<file path="config.mk">
export PLATFORM = asap7
export DESIGN_NAME = jtag_instruction_register_flat
export DESIGN_NICKNAME = d
export VERILOG_FILES = /design/src/rtl/jtag_instruction_register_if.sv /design/src/rtl/jtag_instruction_register.sv /design/src/flat_wrapper.sv
export SDC_FILE = /design/constraint.sdc
export NUM_CORES = 1
export LEC_CHECK = 0
export ABC_CLOCK_PERIOD_IN_PS = 190
export BUFFER_PORTS_ARGS = -buffer_cell BUFx3_ASAP7_75t_R
export CAP_MARGIN = 15
export CORE_UTILIZATION = 43
export CORNER = TC
export CTS_CLUSTER_DIAMETER = 8
export DETAILED_ROUTE_END_ITERATION = 10
export MAX_ROUTING_LAYER = M5
export PLACE_DENSITY = 0.78
export SLEW_MARGIN = 20
export SYNTH_ARGS = -nofsm -noshare
export SYNTH_HDL_FRONTEND = slang
export SYNTH_SLANG_ARGS = --single-unit
</file>
<file path="constraint.sdc">
# times in ps, capacitances in fF
create_clock -name TCK -period 190 [get_ports TCK]
set_input_delay 19 -clock TCK [delete_from_list [all_inputs] [get_ports TCK]]
set_output_delay 19 -clock TCK [all_outputs]
set_load 2 [all_outputs]
</file>
<file path="src/rtl/jtag_instruction_register_if.sv">
// Strobe, serial and decode signals between the TAP controller side and jtag_instruction_register.
// master drives the controller strobes and serial input; slave is the register bank.
interface jtag_instruction_register_if #(
  parameter int unsigned IR_WIDTH = 4
) ();
  logic                Resetn;
  logic                TDI;
  logic                ClockIR;
  logic                ShiftIR;
  logic                UpdateIR;
  logic                ClockDR;
  logic                ShiftDR;
  logic                Select;
  logic                UserTDO;
  logic [IR_WIDTH-1:0] Instr;
  logic                SelBypass;
  logic                SelIdcode;
  logic                SelExtest;
  logic                TDO;

  modport master (
    output Resetn, TDI, ClockIR, ShiftIR, UpdateIR, ClockDR, ShiftDR, Select, UserTDO,
    input  Instr, SelBypass, SelIdcode, SelExtest, TDO
  );

  modport slave (
    input  Resetn, TDI, ClockIR, ShiftIR, UpdateIR, ClockDR, ShiftDR, Select, UserTDO,
    output Instr, SelBypass, SelIdcode, SelExtest, TDO
  );
endinterface

</file>
<file path="src/rtl/jtag_instruction_register.sv">
// JTAG IR shift/update stages, instruction decode, BYPASS/IDCODE data registers and TDO retiming.
// Define JTAG_IDCODE_EN to build the IDCODE register and make IDCODE the reset instruction.
module jtag_instruction_register #(
  parameter int unsigned         IR_WIDTH      = 4,
  parameter logic [31:0]         IDCODE_VALUE  = 32'h1000_0001,
  parameter logic [IR_WIDTH-1:0] IDCODE_OPCODE = 4'b0001
) (
  input logic                        TCK,
  input logic                        TRST,
  jtag_instruction_register_if.slave jif
);

  localparam logic [IR_WIDTH-1:0] IR_CAPTURE = IR_WIDTH'(2'b01);
  localparam logic [IR_WIDTH-1:0] OP_BYPASS  = '1;
  localparam logic [IR_WIDTH-1:0] OP_EXTEST  = '0;
`ifdef JTAG_IDCODE_EN
  localparam logic [IR_WIDTH-1:0] OP_RESET   = IDCODE_OPCODE;
`else
  localparam logic [IR_WIDTH-1:0] OP_RESET   = OP_BYPASS;
`endif

  logic                rst_any;
  logic [IR_WIDTH-1:0] ir_sr_q, ir_sr_d;
  logic [IR_WIDTH-1:0] instr_q, instr_d;
  logic                bypass_q, bypass_d;
  logic                sel_bypass, sel_idcode, sel_extest;
  logic                dr_capture, dr_shift;
  logic                idcode_bit;
  logic                tdo_mux, tdo_q;

  assign rst_any    = TRST | ~jif.Resetn;
  assign dr_capture = jif.ClockDR & ~jif.ShiftDR;
  assign dr_shift   = jif.ClockDR & jif.ShiftDR;
  assign sel_bypass = (instr_q == OP_BYPASS);
  assign sel_extest = (instr_q == OP_EXTEST);

  // An UpdateIR coinciding with ClockIR takes the pre-shift content and drops the shift.
  always_comb begin
    ir_sr_d = ir_sr_q;
    instr_d = instr_q;
    if (jif.UpdateIR) begin
      instr_d = ir_sr_q;
    end else if (jif.ClockIR) begin
      ir_sr_d = jif.ShiftIR ? {jif.TDI, ir_sr_q[IR_WIDTH-1:1]} : IR_CAPTURE;
    end
  end

  always_comb begin
    bypass_d = bypass_q;
    if (sel_bypass | sel_extest) begin
      if (dr_capture) begin
        bypass_d = 1'b0;
      end else if (dr_shift) begin
        bypass_d = jif.TDI;
      end
    end
  end

  always_ff @(posedge TCK) begin
    if (rst_any) begin
      ir_sr_q  <= IR_CAPTURE;
      instr_q  <= OP_RESET;
      bypass_q <= 1'b0;
    end else begin
      ir_sr_q  <= ir_sr_d;
      instr_q  <= instr_d;
      bypass_q <= bypass_d;
    end
  end

`ifdef JTAG_IDCODE_EN
  logic [31:0] idcode_sr_q, idcode_sr_d;

  assign sel_idcode = (instr_q == IDCODE_OPCODE);
  assign idcode_bit = idcode_sr_q[0];

  always_comb begin
    idcode_sr_d = idcode_sr_q;
    if (sel_idcode) begin
      if (dr_capture) begin
        idcode_sr_d = IDCODE_VALUE;
      end else if (dr_shift) begin
        idcode_sr_d = {jif.TDI, idcode_sr_q[31:1]};
      end
    end
  end

  always_ff @(posedge TCK) begin
    if (rst_any) begin
      idcode_sr_q <= IDCODE_VALUE;
    end else begin
      idcode_sr_q <= idcode_sr_d;
    end
  end
`else
  // Without the IDCODE register its opcode falls through to the user-instruction path.
  logic unused_idcode;
  assign unused_idcode = ^{IDCODE_VALUE, IDCODE_OPCODE};
  assign sel_idcode    = 1'b0;
  assign idcode_bit    = 1'b0;
`endif

  always_comb begin
    if (jif.Select) begin
      tdo_mux = ir_sr_q[0];
    end else if (sel_idcode) begin
      tdo_mux = idcode_bit;
    end else if (sel_bypass | sel_extest) begin
      tdo_mux = bypass_q;
    end else begin
      tdo_mux = jif.UserTDO;
    end
  end

  // Falling-edge retime: TDO is stable across the next rising edge seen by the downstream device.
  always_ff @(negedge TCK) begin
    if (TRST) begin
      tdo_q <= 1'b0;
    end else begin
      tdo_q <= tdo_mux;
    end
  end

  assign jif.Instr     = instr_q;
  assign jif.SelBypass = sel_bypass;
  assign jif.SelIdcode = sel_idcode;
  assign jif.SelExtest = sel_extest;
  assign jif.TDO       = tdo_q;

endmodule

</file>
<file path="src/flat_wrapper.sv">
// flat-port wrapper written by rule: the top's interface ports become plain ports
module jtag_instruction_register_flat 
#(
  parameter int unsigned         IR_WIDTH      = 4,
  parameter logic [31:0]         IDCODE_VALUE  = 32'h1000_0001,
  parameter logic [IR_WIDTH-1:0] IDCODE_OPCODE = 4'b0001
)
  (TCK, TRST, jif_Resetn, jif_TDI, jif_ClockIR, jif_ShiftIR, jif_UpdateIR, jif_ClockDR, jif_ShiftDR, jif_Select, jif_UserTDO, jif_Instr, jif_SelBypass, jif_SelIdcode, jif_SelExtest, jif_TDO);
  jtag_instruction_register_if #(.IR_WIDTH(IR_WIDTH)) jif_i ();
  input logic TCK;
  input logic TRST;
  input wire logic [$bits(jif_i.Resetn)-1:0] jif_Resetn;
  input wire logic [$bits(jif_i.TDI)-1:0] jif_TDI;
  input wire logic [$bits(jif_i.ClockIR)-1:0] jif_ClockIR;
  input wire logic [$bits(jif_i.ShiftIR)-1:0] jif_ShiftIR;
  input wire logic [$bits(jif_i.UpdateIR)-1:0] jif_UpdateIR;
  input wire logic [$bits(jif_i.ClockDR)-1:0] jif_ClockDR;
  input wire logic [$bits(jif_i.ShiftDR)-1:0] jif_ShiftDR;
  input wire logic [$bits(jif_i.Select)-1:0] jif_Select;
  input wire logic [$bits(jif_i.UserTDO)-1:0] jif_UserTDO;
  output wire logic [$bits(jif_i.Instr)-1:0] jif_Instr;
  output wire logic [$bits(jif_i.SelBypass)-1:0] jif_SelBypass;
  output wire logic [$bits(jif_i.SelIdcode)-1:0] jif_SelIdcode;
  output wire logic [$bits(jif_i.SelExtest)-1:0] jif_SelExtest;
  output wire logic [$bits(jif_i.TDO)-1:0] jif_TDO;
  assign jif_i.Resetn = jif_Resetn;
  assign jif_i.TDI = jif_TDI;
  assign jif_i.ClockIR = jif_ClockIR;
  assign jif_i.ShiftIR = jif_ShiftIR;
  assign jif_i.UpdateIR = jif_UpdateIR;
  assign jif_i.ClockDR = jif_ClockDR;
  assign jif_i.ShiftDR = jif_ShiftDR;
  assign jif_i.Select = jif_Select;
  assign jif_i.UserTDO = jif_UserTDO;
  assign jif_Instr = jif_i.Instr;
  assign jif_SelBypass = jif_i.SelBypass;
  assign jif_SelIdcode = jif_i.SelIdcode;
  assign jif_SelExtest = jif_i.SelExtest;
  assign jif_TDO = jif_i.TDO;
  jtag_instruction_register #(.IR_WIDTH(IR_WIDTH), .IDCODE_VALUE(IDCODE_VALUE), .IDCODE_OPCODE(IDCODE_OPCODE)) u_core (.TCK(TCK), .TRST(TRST), .jif(jif_i));
endmodule
</file>
<file path="asap7_excerpts/config.mk">
# Some lines of asap7/config.mk
# The design's config.mk overrides what is set with ?=.
export DONT_USE_CELLS          = *x1p*_ASAP7* *xp*_ASAP7*
export DONT_USE_CELLS          += SDF* ICG*
export IO_PLACER_H             ?= M4
export IO_PLACER_V             ?= M5
export MIN_ROUTING_LAYER       ?= M2
export MIN_CLK_ROUTING_LAYER   ?= M4
export MAX_ROUTING_LAYER       ?= M7
</file>
<file path="asap7_excerpts/tech.lef">
# Some lines of asap7/lef/asap7_tech_1x_201209.lef
LAYER M1
  TYPE ROUTING ;
  DIRECTION VERTICAL ;
  PITCH 0.036 ;
  WIDTH 0.018 ;
END M1
LAYER M2
  TYPE ROUTING ;
  DIRECTION HORIZONTAL ;
  WIDTH 0.018 ;
  PITCH 0.045 0.036 ;
END M2
LAYER M3
  TYPE ROUTING ;
  DIRECTION VERTICAL ;
  PITCH 0.036 ;
  WIDTH 0.018 ;
END M3
LAYER M4
  TYPE ROUTING ;
  DIRECTION HORIZONTAL ;
  PITCH 0.048 ;
  WIDTH 0.024 ;
END M4
LAYER M5
  TYPE ROUTING ;
  DIRECTION VERTICAL ;
  PITCH 0.048 ;
  WIDTH 0.024 ;
END M5
LAYER M6
  TYPE ROUTING ;
  DIRECTION HORIZONTAL ;
  PITCH 0.064 ;
  WIDTH 0.032 ;
END M6
LAYER M7
  TYPE ROUTING ;
  DIRECTION VERTICAL ;
  PITCH 0.064 ;
  WIDTH 0.032 ;
  TYPE ROUTING ;
  DIRECTION VERTICAL ;
END M7
# Some lines of asap7/lef/asap7sc7p5t_28_R_1x_220121a.lef
SITE asap7sc7p5t
  CLASS CORE ;
  SIZE 0.054 BY 0.270 ;
END asap7sc7p5t
</file>
<file path="asap7_excerpts/setRC.tcl">
# Some lines of asap7/setRC.tcl
# Resistance in kohm and capacitance in fF, per um of wire. Final timing uses extracted values instead.
set_layer_rc -layer M2 -resistance 4.62311E-02 -capacitance 1.84542E-01
set_layer_rc -layer M3 -resistance 3.63251E-02 -capacitance 1.53955E-01
set_layer_rc -layer M4 -resistance 2.03083E-02 -capacitance 1.89434E-01
set_layer_rc -layer M5 -resistance 1.93005E-02 -capacitance 1.71593E-01
set_layer_rc -layer M6 -resistance 1.18619E-02 -capacitance 1.76146E-01
set_layer_rc -layer M7 -resistance 1.25311E-02 -capacitance 1.47030E-01
set_wire_rc -signal -resistance 3.23151E-02 -capacitance 1.73323E-01
set_wire_rc -clock -resistance 5.13971E-02 -capacitance 1.44549E-01
</file>
<file path="asap7_excerpts/cells.lib">
/* Excerpt of the cell library that the flow read, with its values unchanged. It holds, for a
   selection of cell families, the type with the most instances after synthesis (run 1). Units and
   nominal conditions, the same in each file, are given once. Other cells, attributes and tables are
   omitted. */
/* asap7/lib/NLDM/asap7sc7p5t_INVBUF_RVT_TT_nldm_220122.lib.gz */
library (asap7sc7p5t_INVBUF_RVT_TT_nldm_211120) {
  delay_model : table_lookup;
  capacitive_load_unit (1,ff);
  leakage_power_unit : "1pW";
  time_unit : "1ps";
  voltage_unit : "1V";
  input_threshold_pct_fall : 50;
  input_threshold_pct_rise : 50;
  nom_temperature : 25;
  nom_voltage : 0.7;
  output_threshold_pct_fall : 50;
  output_threshold_pct_rise : 50;
  slew_lower_threshold_pct_fall : 10;
  slew_lower_threshold_pct_rise : 10;
  slew_upper_threshold_pct_fall : 90;
  slew_upper_threshold_pct_rise : 90;
  operating_conditions (PVT_0P7V_25C) {
    process : 1;
    temperature : 25;
    voltage : 0.7;
  }
  cell (INVx1_ASAP7_75t_R) {
    area : 0.04374;
    leakage_power () {
      value : 51.1588;
    }
    pin (Y) {
      direction : output;
      function : "!A";
    }
    pin (A) {
      direction : input;
      capacitance : 0.619928;
    }
  }
}
/* asap7/lib/NLDM/asap7sc7p5t_SEQ_RVT_TT_nldm_220123.lib */
library (asap7sc7p5t_SEQ_RVT_TT_nldm_220123) {
  cell (DFFHQNx1_ASAP7_75t_R) {
    area : 0.2916;
    leakage_power () {
      value : 229.737;
    }
    pin (QN) {
      direction : output;
      function : "IQN";
    }
    pin (CLK) {
      direction : input;
      capacitance : 0.474736;
    }
    pin (D) {
      direction : input;
      capacitance : 0.558822;
    }
    ff (IQN,IQNN) {
      clocked_on : "CLK";
      next_state : "!D";
    }
  }
}
/* asap7/lib/NLDM/asap7sc7p5t_SIMPLE_RVT_TT_nldm_211120.lib.gz */
library (asap7sc7p5t_SIMPLE_RVT_TT_nldm_211120) {
  cell (AND2x2_ASAP7_75t_R) {
    area : 0.08748;
    leakage_power () {
      value : 149.786;
    }
    pin (Y) {
      direction : output;
      function : "(A * B)";
    }
    pin (A) {
      direction : input;
      capacitance : 0.483326;
    }
    pin (B) {
      direction : input;
      capacitance : 0.526322;
    }
  }
}
</file>
# After elaboration in Yosys (flattened, before gate mapping)

Index checks and enable logic that the tools add are counted.

Bits in registers: 10
Bits of input ports: 11
Output and inout bits: 8
Word-level logic and storage cells: 21

Equal/unequal tests: 1
Muxes and demuxes: 5
Bitwise gates (word level): 7
Reductions and logical operators: 4

Operators by type and width:

| cell               | count |
|---|---|
| $eq 4x4->1 const B | 1 |
| $logic_not 4->1    | 1 |
| $mux 1             | 4 |
| $mux 4             | 1 |
| $reduce_and 2->1   | 2 |
| $not 1->1          | 3 |
| $and 1x1->1        | 2 |
| $or 1x1->1         | 2 |
| $reduce_bool 2->1  | 1 |

# Depth between registers and ports, before layout

Gate-level depths: netlist (run 1).

Depth in word-level cells: 4
Gate-level depth with buffers: 4
Depth with buffers taken out: 4

# Cells and area after synthesis (run 1), for the excerpt's cell types

Cells by type:

| cell                          | count | total area (µm²) |
|---|---|---|
| INVx1                         | 11    | 0.481 |
| DFFHQNx1                      | 9     | 2.624 |
| AND2x2                        | 8     | 0.700 |
| types not in the excerpt (16) | 33    | 3.383 |
| total                         | 61    | 7.188 |

==> results of run 1 <==
worst min-delay path: stages:
cell     delay [ps]
BUFx3            13
AOI21x1           8
OA21x2           22
stage by stage:
step | TNS (ps) | power (mW)
after global placement | -101 | 0.0946
final | -163 | 0.136
after global routing | -190 | 0.140
after detailed placement | -105 | 0.0947
after floorplan | -91.0 | 0.0820
after CTS | -169 | 0.137
area by class of cell:
class | instances | area [um2] | share of cell area
multi-input cells | 38 | 3.67 | 0.353
flip-flops and latches | 10 | 2.92 | 0.280
repair buffers | 25 | 2.19 | 0.210
well taps | 28 | 0.816 | 0.0784
inverters | 11 | 0.481 | 0.0462
clock buffers | 4 | 0.292 | 0.0280
tie cells | 1 | 0.0437 | 0.00420
worst paths after layout:
check | endpoint | startpoint | depth (start not counted) | slack [ps]
setup / recovery | u_core.jif.TDO$_SDFF_NP0_ | u_core.jif.Instr[0]$_SDFFE_PP1P_ | 4 | -81
hold / removal | u_core.bypass_q$_SDFFE_PP0P_ | jif_ClockDR | 3 | 9
hold reg to reg | u_core.ir_sr_q[1]$_SDFFE_PP0P_ | u_core.ir_sr_q[1]$_SDFFE_PP0P_ | 2 | 72
setup reg to reg | u_core.jif.TDO$_SDFF_NP0_ | u_core.jif.Instr[0]$_SDFFE_PP1P_ | 4 | -81
routing by layer:
metal,track usage,wire length [um]
M2,0.0909,50
M3,0.0934,60
M4,0.0272,13
M5,0.0267,5
M6,-,0
M7,-,0
cells in the final DEF, fill, tap and decap left out, drive strengths merged:
cell type	count
TIELO	1
BUF	29
NAND3	1
NOR2	3
OR4	2
AND3	2
AO21	5
INV	11
DFFLQN	1
AOI21	1
OAI21	3
DFFHQN	9
AND2	8
OA21	3
AND4	3
OR3	1
NAND2	6
sequential cells by signal (all words and copies together) (netlist names):
name	flops
u_core.jif.TDO	1
u_core.ir_sr_q	4
u_core.bypass_q	1
u_core.jif.Instr	4
what timing repair did:
item,in CTS,in global routing
pin swaps,3,3
endpoints found under the setup margin,4,5
setup buffers,1,1
hold buffers,0,0
kinds of logic (layout without fill, tap and decap cells):
| group | after synthesis | count (layout) | synth area share |
|---|---|---|---|
| AO/OA/AOI/OAI | 12 | 12 | 0.170 |
| other | 1 | 1 | 0.00609 |
| AND/OR/NAND/NOR | 26 | 26 | 0.341 |
| buffers and inverters | 12 | 40 | 0.0771 |
| flip-flops | 10 | 10 | 0.406 |
report_power, final:
part,switching [mW],internal [mW]
logic,0.0121,0.0160
clock network,0.0209,0.0213
registers,0.00140,0.0641
total,0.0344,0.101
==> flow_metrics.tcl, run 1 <==
set metrics [dict create \
    status "finished, violations left" \
    failed_checks "setup timing" \
    grt_first_pass_wirelength_um 216 \
    place_ws_ps -78.0 \
    fillCellCount 91 \
    synthArstFlopShare 0 \
    die_x_um 6.09 \
    cp_top_family "simple AND/OR/NAND/NOR gates" \
    start_kind "register" \
    h-tree-depth 1 \
    core_um2 15.3 \
    yosysTopAreaCell "DFFHQNx1" \
    power_density_nw_per_um2 13100 \
    relSlewSlack 0.857 \
    insertion_delay_ps 40 \
    drtPass1Iterations 1 \
    crit_top_cell "AND4x2" \
    wl_per_cell_um 1.10 \
    routed_wl_um 129 \
    slowest_stage "DFFHQNx1" \
    yosysTopAreaCellShare 0.365 \
    dieHeight_um 6.09 \
    grt_overflow 0 \
    place_area_um2 9.94 \
    postRouteAntennaNets 0 \
    drive_gt1_frac 0.483 \
    hold_violations 0 \
    synth_ff_type "DFFHQNx1" \
    cts_buffer_depth 2 \
    netlist_area_um2 7.19 \
    finalSetupViolCount 4 \
    synthMostInstantiatedCell "INVx1" \
    insertedDiodeCount 0 \
    synthCells 61 \
    hold_slack_ps 9.49 \
    synthTopCellsByArea "DFFHQNx1, AND2x2, NAND2x1" \
    cts.sink_count 10 \
    start_util 0.470 \
    grt_start_max_net_pins 10 \
    drtIter0Drc 0 \
    dp_hpwl_um 108 \
    ys_seq_area_frac 0.406 \
    yosysWarnings 1 \
    syn_area_per_cell_um2 0.118 \
    setup_slack_ps -80.7 \
    postLayoutCoreUtil 0.680 \
    crit_buf_inv 0 \
    rsz0062_at_grt "true" \
    place_congestion 0.510 \
    clk_pin_slew_worst_paths_ps 20 \
    ys_top_cells_by_count "INVx1, DFFHQNx1, AND2x2, NAND2x1, AO21x1" \
    cp.required_ps 126 \
    grt_pass1_vias 565 \
    ys_types 19 \
    io_buffers 17 \
    fin_nets 101 \
    cp.arrival_ps 207 \
    cts_root_buf "BUFx2" \
    die-area_um2 37.1 \
    drc 0 \
    cts_resized 0 \
    cap_violations 0 \
    num_rows 14 \
    track_usage 0.0629 \
    cts_tree "built" \
    fin_skew_ps 2.48 \
    post-place-cells 111 \
    path_class "register to register" \
    synth.net_count 72 \
    finalNonFillerCells 117 \
    synth_seq_cells 10 \
    worstHoldPathType "input port to register" \
    worstPathCellList "AND4x2 -> AO21x2 -> OR3x1 -> AND4x2" \
    critPathMaxFanout 4 \
    cellLeakagePower_nw 9.78 \
    endpoint_kind "register" \
    crit_path_max_incr_delay_ps 65 \
    numCtsBuffers 3 \
    fin_area_um2 10.4 \
    tightestPinTransition_ps 45.6 \
    ir_drop_uv 2400 \
    slew_viol_final 0 \
    area_growth_pct 44.8 \
    num_vias 572 \
    via_per_inst 4.89 \
    pin_count 19 \
]
Power figures use the tool's default switching activity.
==> run 2: changes to the inputs <==
==> constraint.sdc (replaced) <==
# times in ps, capacitances in fF
create_clock -name TCK -period 190 [get_ports TCK]
set_input_delay 57 -clock TCK [delete_from_list [all_inputs] [get_ports TCK]]
set_output_delay 57 -clock TCK [all_outputs]
set_load 0.5 [all_outputs]
==> run 2 against run 1 <==
Compared with the run above: the run still ends with setup timing unresolved; first-iteration DRC count rose by 13; clock skew fell by 0.29 ps; wire length rose by 1.6%; largest cell class unchanged; highest routed layer unchanged; sequential power barely moved; largest power group unchanged; non-clock buffer count rose by 1.
==> flow_metrics.tcl, run 2 (synthesis results as in run 1) <==
set metrics [dict create \
    status "finished, violations left" \
    failed_checks "setup timing" \
    critPathMaxFanout 1 \
    worstHoldPathType "input port to register" \
    dp_hpwl_um 109 \
    num_vias 568 \
    place_ws_ps -78.7 \
    r2r_slack_ps -82 \
    rr_endpoint "u_core.jif.TDO$_SDFF_NP0_" \
    final_cell_mix "BUFx3, INVx1, DFFHQNx1" \
    rsz0062_at_grt "true" \
    h-tree-depth 1 \
    cellLeakagePower_nw 9.97 \
    cp.arrival_ps 219 \
    crit_path_max_incr_delay_ps 55 \
    wl_m2_um 48 \
    m4_length_um 14 \
    area_growth_pct 46.4 \
    start_kind "register" \
    via_per_inst 4.81 \
    post-place-cells 112 \
    setup.worst_path.start "u_core.jif.TDO$_SDFF_NP0_" \
    finalSetupViolCount 9 \
    wl_per_cell_um 1.11 \
    fin_skew_ps 2.19 \
    rr_worst_depth 4 \
    cts_root_buf "BUFx2" \
    routed_wl_um 131 \
    die-area_um2 37.1 \
    path_class "register to output port" \
    worstPathCellList "INVx1 -> BUFx3" \
    cp.required_ps 133 \
    cts_tree "built" \
    slowest_stage "DFFLQNx1" \
    drtPass1Iterations 2 \
    slew_viol_final 0 \
    fin_nets 102 \
    clk_pin_slew_worst_paths_ps 19 \
    wl_m3_um 61 \
    power_density_nw_per_um2 12900 \
    top_layer "M5" \
    core_um2 15.3 \
    setup_tns_ps -311 \
    fin_area_um2 10.5 \
    hold_slack_ps 48.1 \
    insertion_delay_ps 40 \
    die_x_um 6.09 \
    tightestPinTransition_ps 45.0 \
    numCtsBuffers 3 \
    rr_startpoint "u_core.jif.Instr[3]$_SDFFE_PP1P_" \
    crit_end "jif_TDO" \
    finalNonFillerCells 118 \
    endpoint_kind "output port" \
    drc 0 \
    grt_overflow 0 \
    ir_drop_uv 2750 \
    insertedDiodeCount 0 \
    dieHeight_um 6.09 \
    hold_violations 0 \
    place_congestion 0.511 \
    grt_start_max_net_pins 10 \
    final_common_cell "BUFx3" \
    grt_pass1_vias 598 \
    num_rows 14 \
    cts.sink_count 10 \
    setup_slack_ps -85.6 \
    cap_violations 0 \
    grt_first_pass_wirelength_um 229 \
    track_usage 0.0655 \
    pin_count 19 \
    postRouteAntennaNets 0 \
    fillCellCount 89 \
    drive_gt1_frac 0.511 \
    start_util 0.470 \
    drtIter0Drc 13 \
    place_area_um2 10.0 \
    cts_hold_buf 0 \
    relSlewSlack 0.859 \
    cts_buffer_depth 2 \
    io_buffers 17 \
]
==> run 2: layout make-up <==
cell class	count	area, um2	share of cell area
Clock buffer	4	0.292	0.0277
Inverter	11	0.510	0.0485
Multi-Input combinational cell	38	3.67	0.349
Sequential cell	10	2.92	0.277
Tap cell	28	0.816	0.0776
Tie cell	1	0.0437	0.00416
Timing Repair Buffer	26	2.27	0.216
==> run 2: routing by layer <==
metal,global-route usage,vias to the layer above
M7,-,-
M6,-,0
M5,0.0243,0
M4,0.0307,10
M3,0.102,28
M2,0.0905,278
M1,-,252
==> run 2: timing repair <==
action                                  in CTS  in global routing
endpoints found under the setup margin       9                  9
setup buffers                                2                  0
pin swaps                                    4                  2
resized for setup                            2                  0
==> run 2: report_power, final <==
| group | leakage, nW | switching, mW | internal, mW |
|---|---|---|---|
| combinational | 7.51 | 0.0110 | 0.0164 |
| sequential | 2.19 | 0.00138 | 0.0641 |
| clock | 0.273 | 0.0212 | 0.0213 |
==> run 2: through the flow <==
step | utilization | total power, mW
floorplan | - | 0.0805
global placement | 0.655 | 0.0935
detailed placement | 0.655 | 0.0937
CTS | 0.688 | 0.136
global route | 0.688 | 0.140
finish | 0.688 | 0.135
==> run 2: worst min-delay path by stage <==
stage | from | endpoint | slack (ps) | cells after the start
finish | jif_ClockDR | u_core.bypass_q$_SDFFE_PP0P_ | 48 | 3
global placement | u_core.ir_sr_q[2]$_SDFFE_PP0P_ | u_core.ir_sr_q[2]$_SDFFE_PP0P_ | 71 | 2
floorplan | u_core.ir_sr_q[2]$_SDFFE_PP0P_ | u_core.ir_sr_q[2]$_SDFFE_PP0P_ | 69 | 2
CTS | jif_ClockDR | u_core.bypass_q$_SDFFE_PP0P_ | 48 | 3
detailed placement | u_core.ir_sr_q[1]$_SDFFE_PP0P_ | u_core.ir_sr_q[1]$_SDFFE_PP0P_ | 72 | 2
global route | jif_ClockDR | u_core.bypass_q$_SDFFE_PP0P_ | 48 | 3
==> run 2: critical path: cells and delay by family, from the launching register on <==
kind     cells  cell delay, ps
flops        1              55
buf+inv      2              27
==> run 3: changes to the inputs <==
CAP_MARGIN = not set   (was 15)
PLACE_DENSITY = 0.77   (was 0.78)
==> run 3 against run 2 <==
Compared with the run above: the flow still finishes with violations (setup timing); non-clock buffer count increased by 5; wire length fell by 3.8%; register-to-register slack gained 4 ps; sequential share of layout area is 1.3 points lower; clock power increased by 11%; highest routed layer unchanged.
==> flow_metrics.tcl, run 3 (synthesis results as in run 1) <==
set metrics [dict create \
    status "finished, violations left" \
    failed_checks "setup timing" \
    seqPwrFrac 0.462 \
    multi_input_comb_area_um2 3.67 \
    clk_pin_slew_worst_paths_ps 20 \
    wl_m2_um 51 \
    setup_slack_ps -86.1 \
    cp.required_ps 133 \
    final_common_cell "BUFx3" \
    dieHeight_um 6.09 \
    switching_power_mw 0.0342 \
    track_usage 0.0590 \
    cts_buffer_depth 2 \
    intPower_mw 0.107 \
    routed_wl_um 126 \
    grt_overflow 0 \
    start_kind "register" \
    path_class "register to output port" \
    post-place-cells 113 \
    numCtsBuffers 3 \
    hold_violations 0 \
    io_buffers 17 \
    place_area_um2 10.1 \
    cts.sink_count 10 \
    area_growth_pct 53.5 \
    fin_skew_ps 2.36 \
    grt_pass1_vias 608 \
    core_um2 15.3 \
    rsz0062_at_grt "true" \
    via_per_inst 4.98 \
    r2r_slack_ps -78 \
    num_rows 14 \
    place_congestion 0.524 \
    critPathMaxFanout 1 \
    pin_count 19 \
    postLayoutCoreUtil 0.721 \
    swShare 0.242 \
    slew_viol_final 0 \
    fin_area_um2 11.0 \
    cts_root_buf "BUFx2" \
    ir_drop_uv 3070 \
    wl_per_cell_um 1.02 \
    hold_slack_ps 47.2 \
    start_util 0.470 \
    fin_nets 107 \
    place_ws_ps -79.7 \
    relSlewSlack 0.853 \
    combPwrFrac 0.204 \
    rr_endpoint "u_core.jif.TDO$_SDFF_NP0_" \
    rr_worst_depth 4 \
    drive_gt1_frac 0.558 \
    insertedDiodeCount 0 \
    cap_violations 0 \
    setup_tns_ps -320 \
    wl_m3_um 59 \
    cp.arrival_ps 219 \
    dp_hpwl_um 105 \
    endpoint_kind "output port" \
    m4_length_um 9 \
    drtIter0Drc 0 \
    power_density_nw_per_um2 12800 \
    worstHoldPathType "input port to register" \
    holdCritStartpoint "jif_ClockDR" \
    final_cell_mix "BUFx3, DFFHQNx1, AND2x2" \
    h-tree-depth 1 \
    die-area_um2 37.1 \
    regArea_um2 2.92 \
    tightestPinTransition_ps 47.0 \
    rr_startpoint "u_core.jif.Instr[1]$_SDFFE_PP1P_" \
    num_vias 613 \
    power.share.clock 0.334 \
    insertion_delay_ps 39 \
    die_x_um 6.09 \
    drtPass1Iterations 1 \
    postRouteAntennaNets 0 \
    holdPathStages 3 \
    grt_first_pass_wirelength_um 212 \
    finalNonFillerCells 123 \
    min_to "u_core.bypass_q$_SDFFE_PP0P_" \
    p_total_mw 0.141 \
    finalSetupViolCount 9 \
    grt_start_max_net_pins 10 \
    drc 0 \
    fillCellCount 92 \
    cts_tree "built" \
    cellLeakagePower_nw 11.0 \
]
==> run 3: changes by cell type in the layout (fill, tap and decap cells not counted), sizes merged <==
cell | previous run | this run
BUF | 30 | 35
==> run 3: final cells by class <==
class	count	area share
tie	1	0.00396
multi-input combinational	38	0.333
tap	28	0.0740
clock buffer	4	0.0304
inverter	11	0.0489
timing repair buffer	31	0.246
sequential	10	0.264
==> run 3: per-layer routing <==
metal | track usage | share of wire | vias to the layer above
M2 | 0.0871 | 0.40 | 317
M5 | 0.0194 | 0.040 | 0
M1 | - | - | 262
M3 | 0.0943 | 0.47 | 23
M7 | - | 0 | -
M4 | 0.0201 | 0.071 | 11
M6 | - | 0 | 0
==> run 3: worst max-delay path: stages (launching register included) <==
cell and delay, ps:
DFFLQNx1 56, INVx1 11, BUFx3 16
==> run 3: power by group through the flow <==
stage	clock (mW)	combinational, mW	sequential (mW)
2_1_floorplan	0	0.0128	0.0677
3_3_place_gp	0	0.0263	0.0676
3_5_place_dp	0	0.0264	0.0677
4_1_cts	0.0477	0.0278	0.0653
5_1_grt	0.0489	0.0303	0.0654
6_report	0.0473	0.0288	0.0653
==> run 3: repair_timing <==
action / CTS / global route
pin swaps: 4 / 1
setup buffers: 5 / 2
hold endpoints to repair: 0 / 0
hold buffers: 0 / 0
setup endpoints to repair: 9 / 9
resized for setup: 4 / 0
==> run 3: how the worst max path moves through the flow <==
stage | from | end
floorplan | u_core.jif.Instr[0]$_SDFFE_PP1P_ | u_core.jif.TDO$_SDFF_NP0_
global placement | u_core.jif.Instr[3]$_SDFFE_PP1P_ | u_core.jif.TDO$_SDFF_NP0_
detailed placement | u_core.jif.Instr[0]$_SDFFE_PP1P_ | u_core.jif.TDO$_SDFF_NP0_
CTS | u_core.jif.TDO$_SDFF_NP0_ | jif_TDO
global route | u_core.jif.TDO$_SDFF_NP0_ | jif_TDO
finish | u_core.jif.TDO$_SDFF_NP0_ | jif_TDO
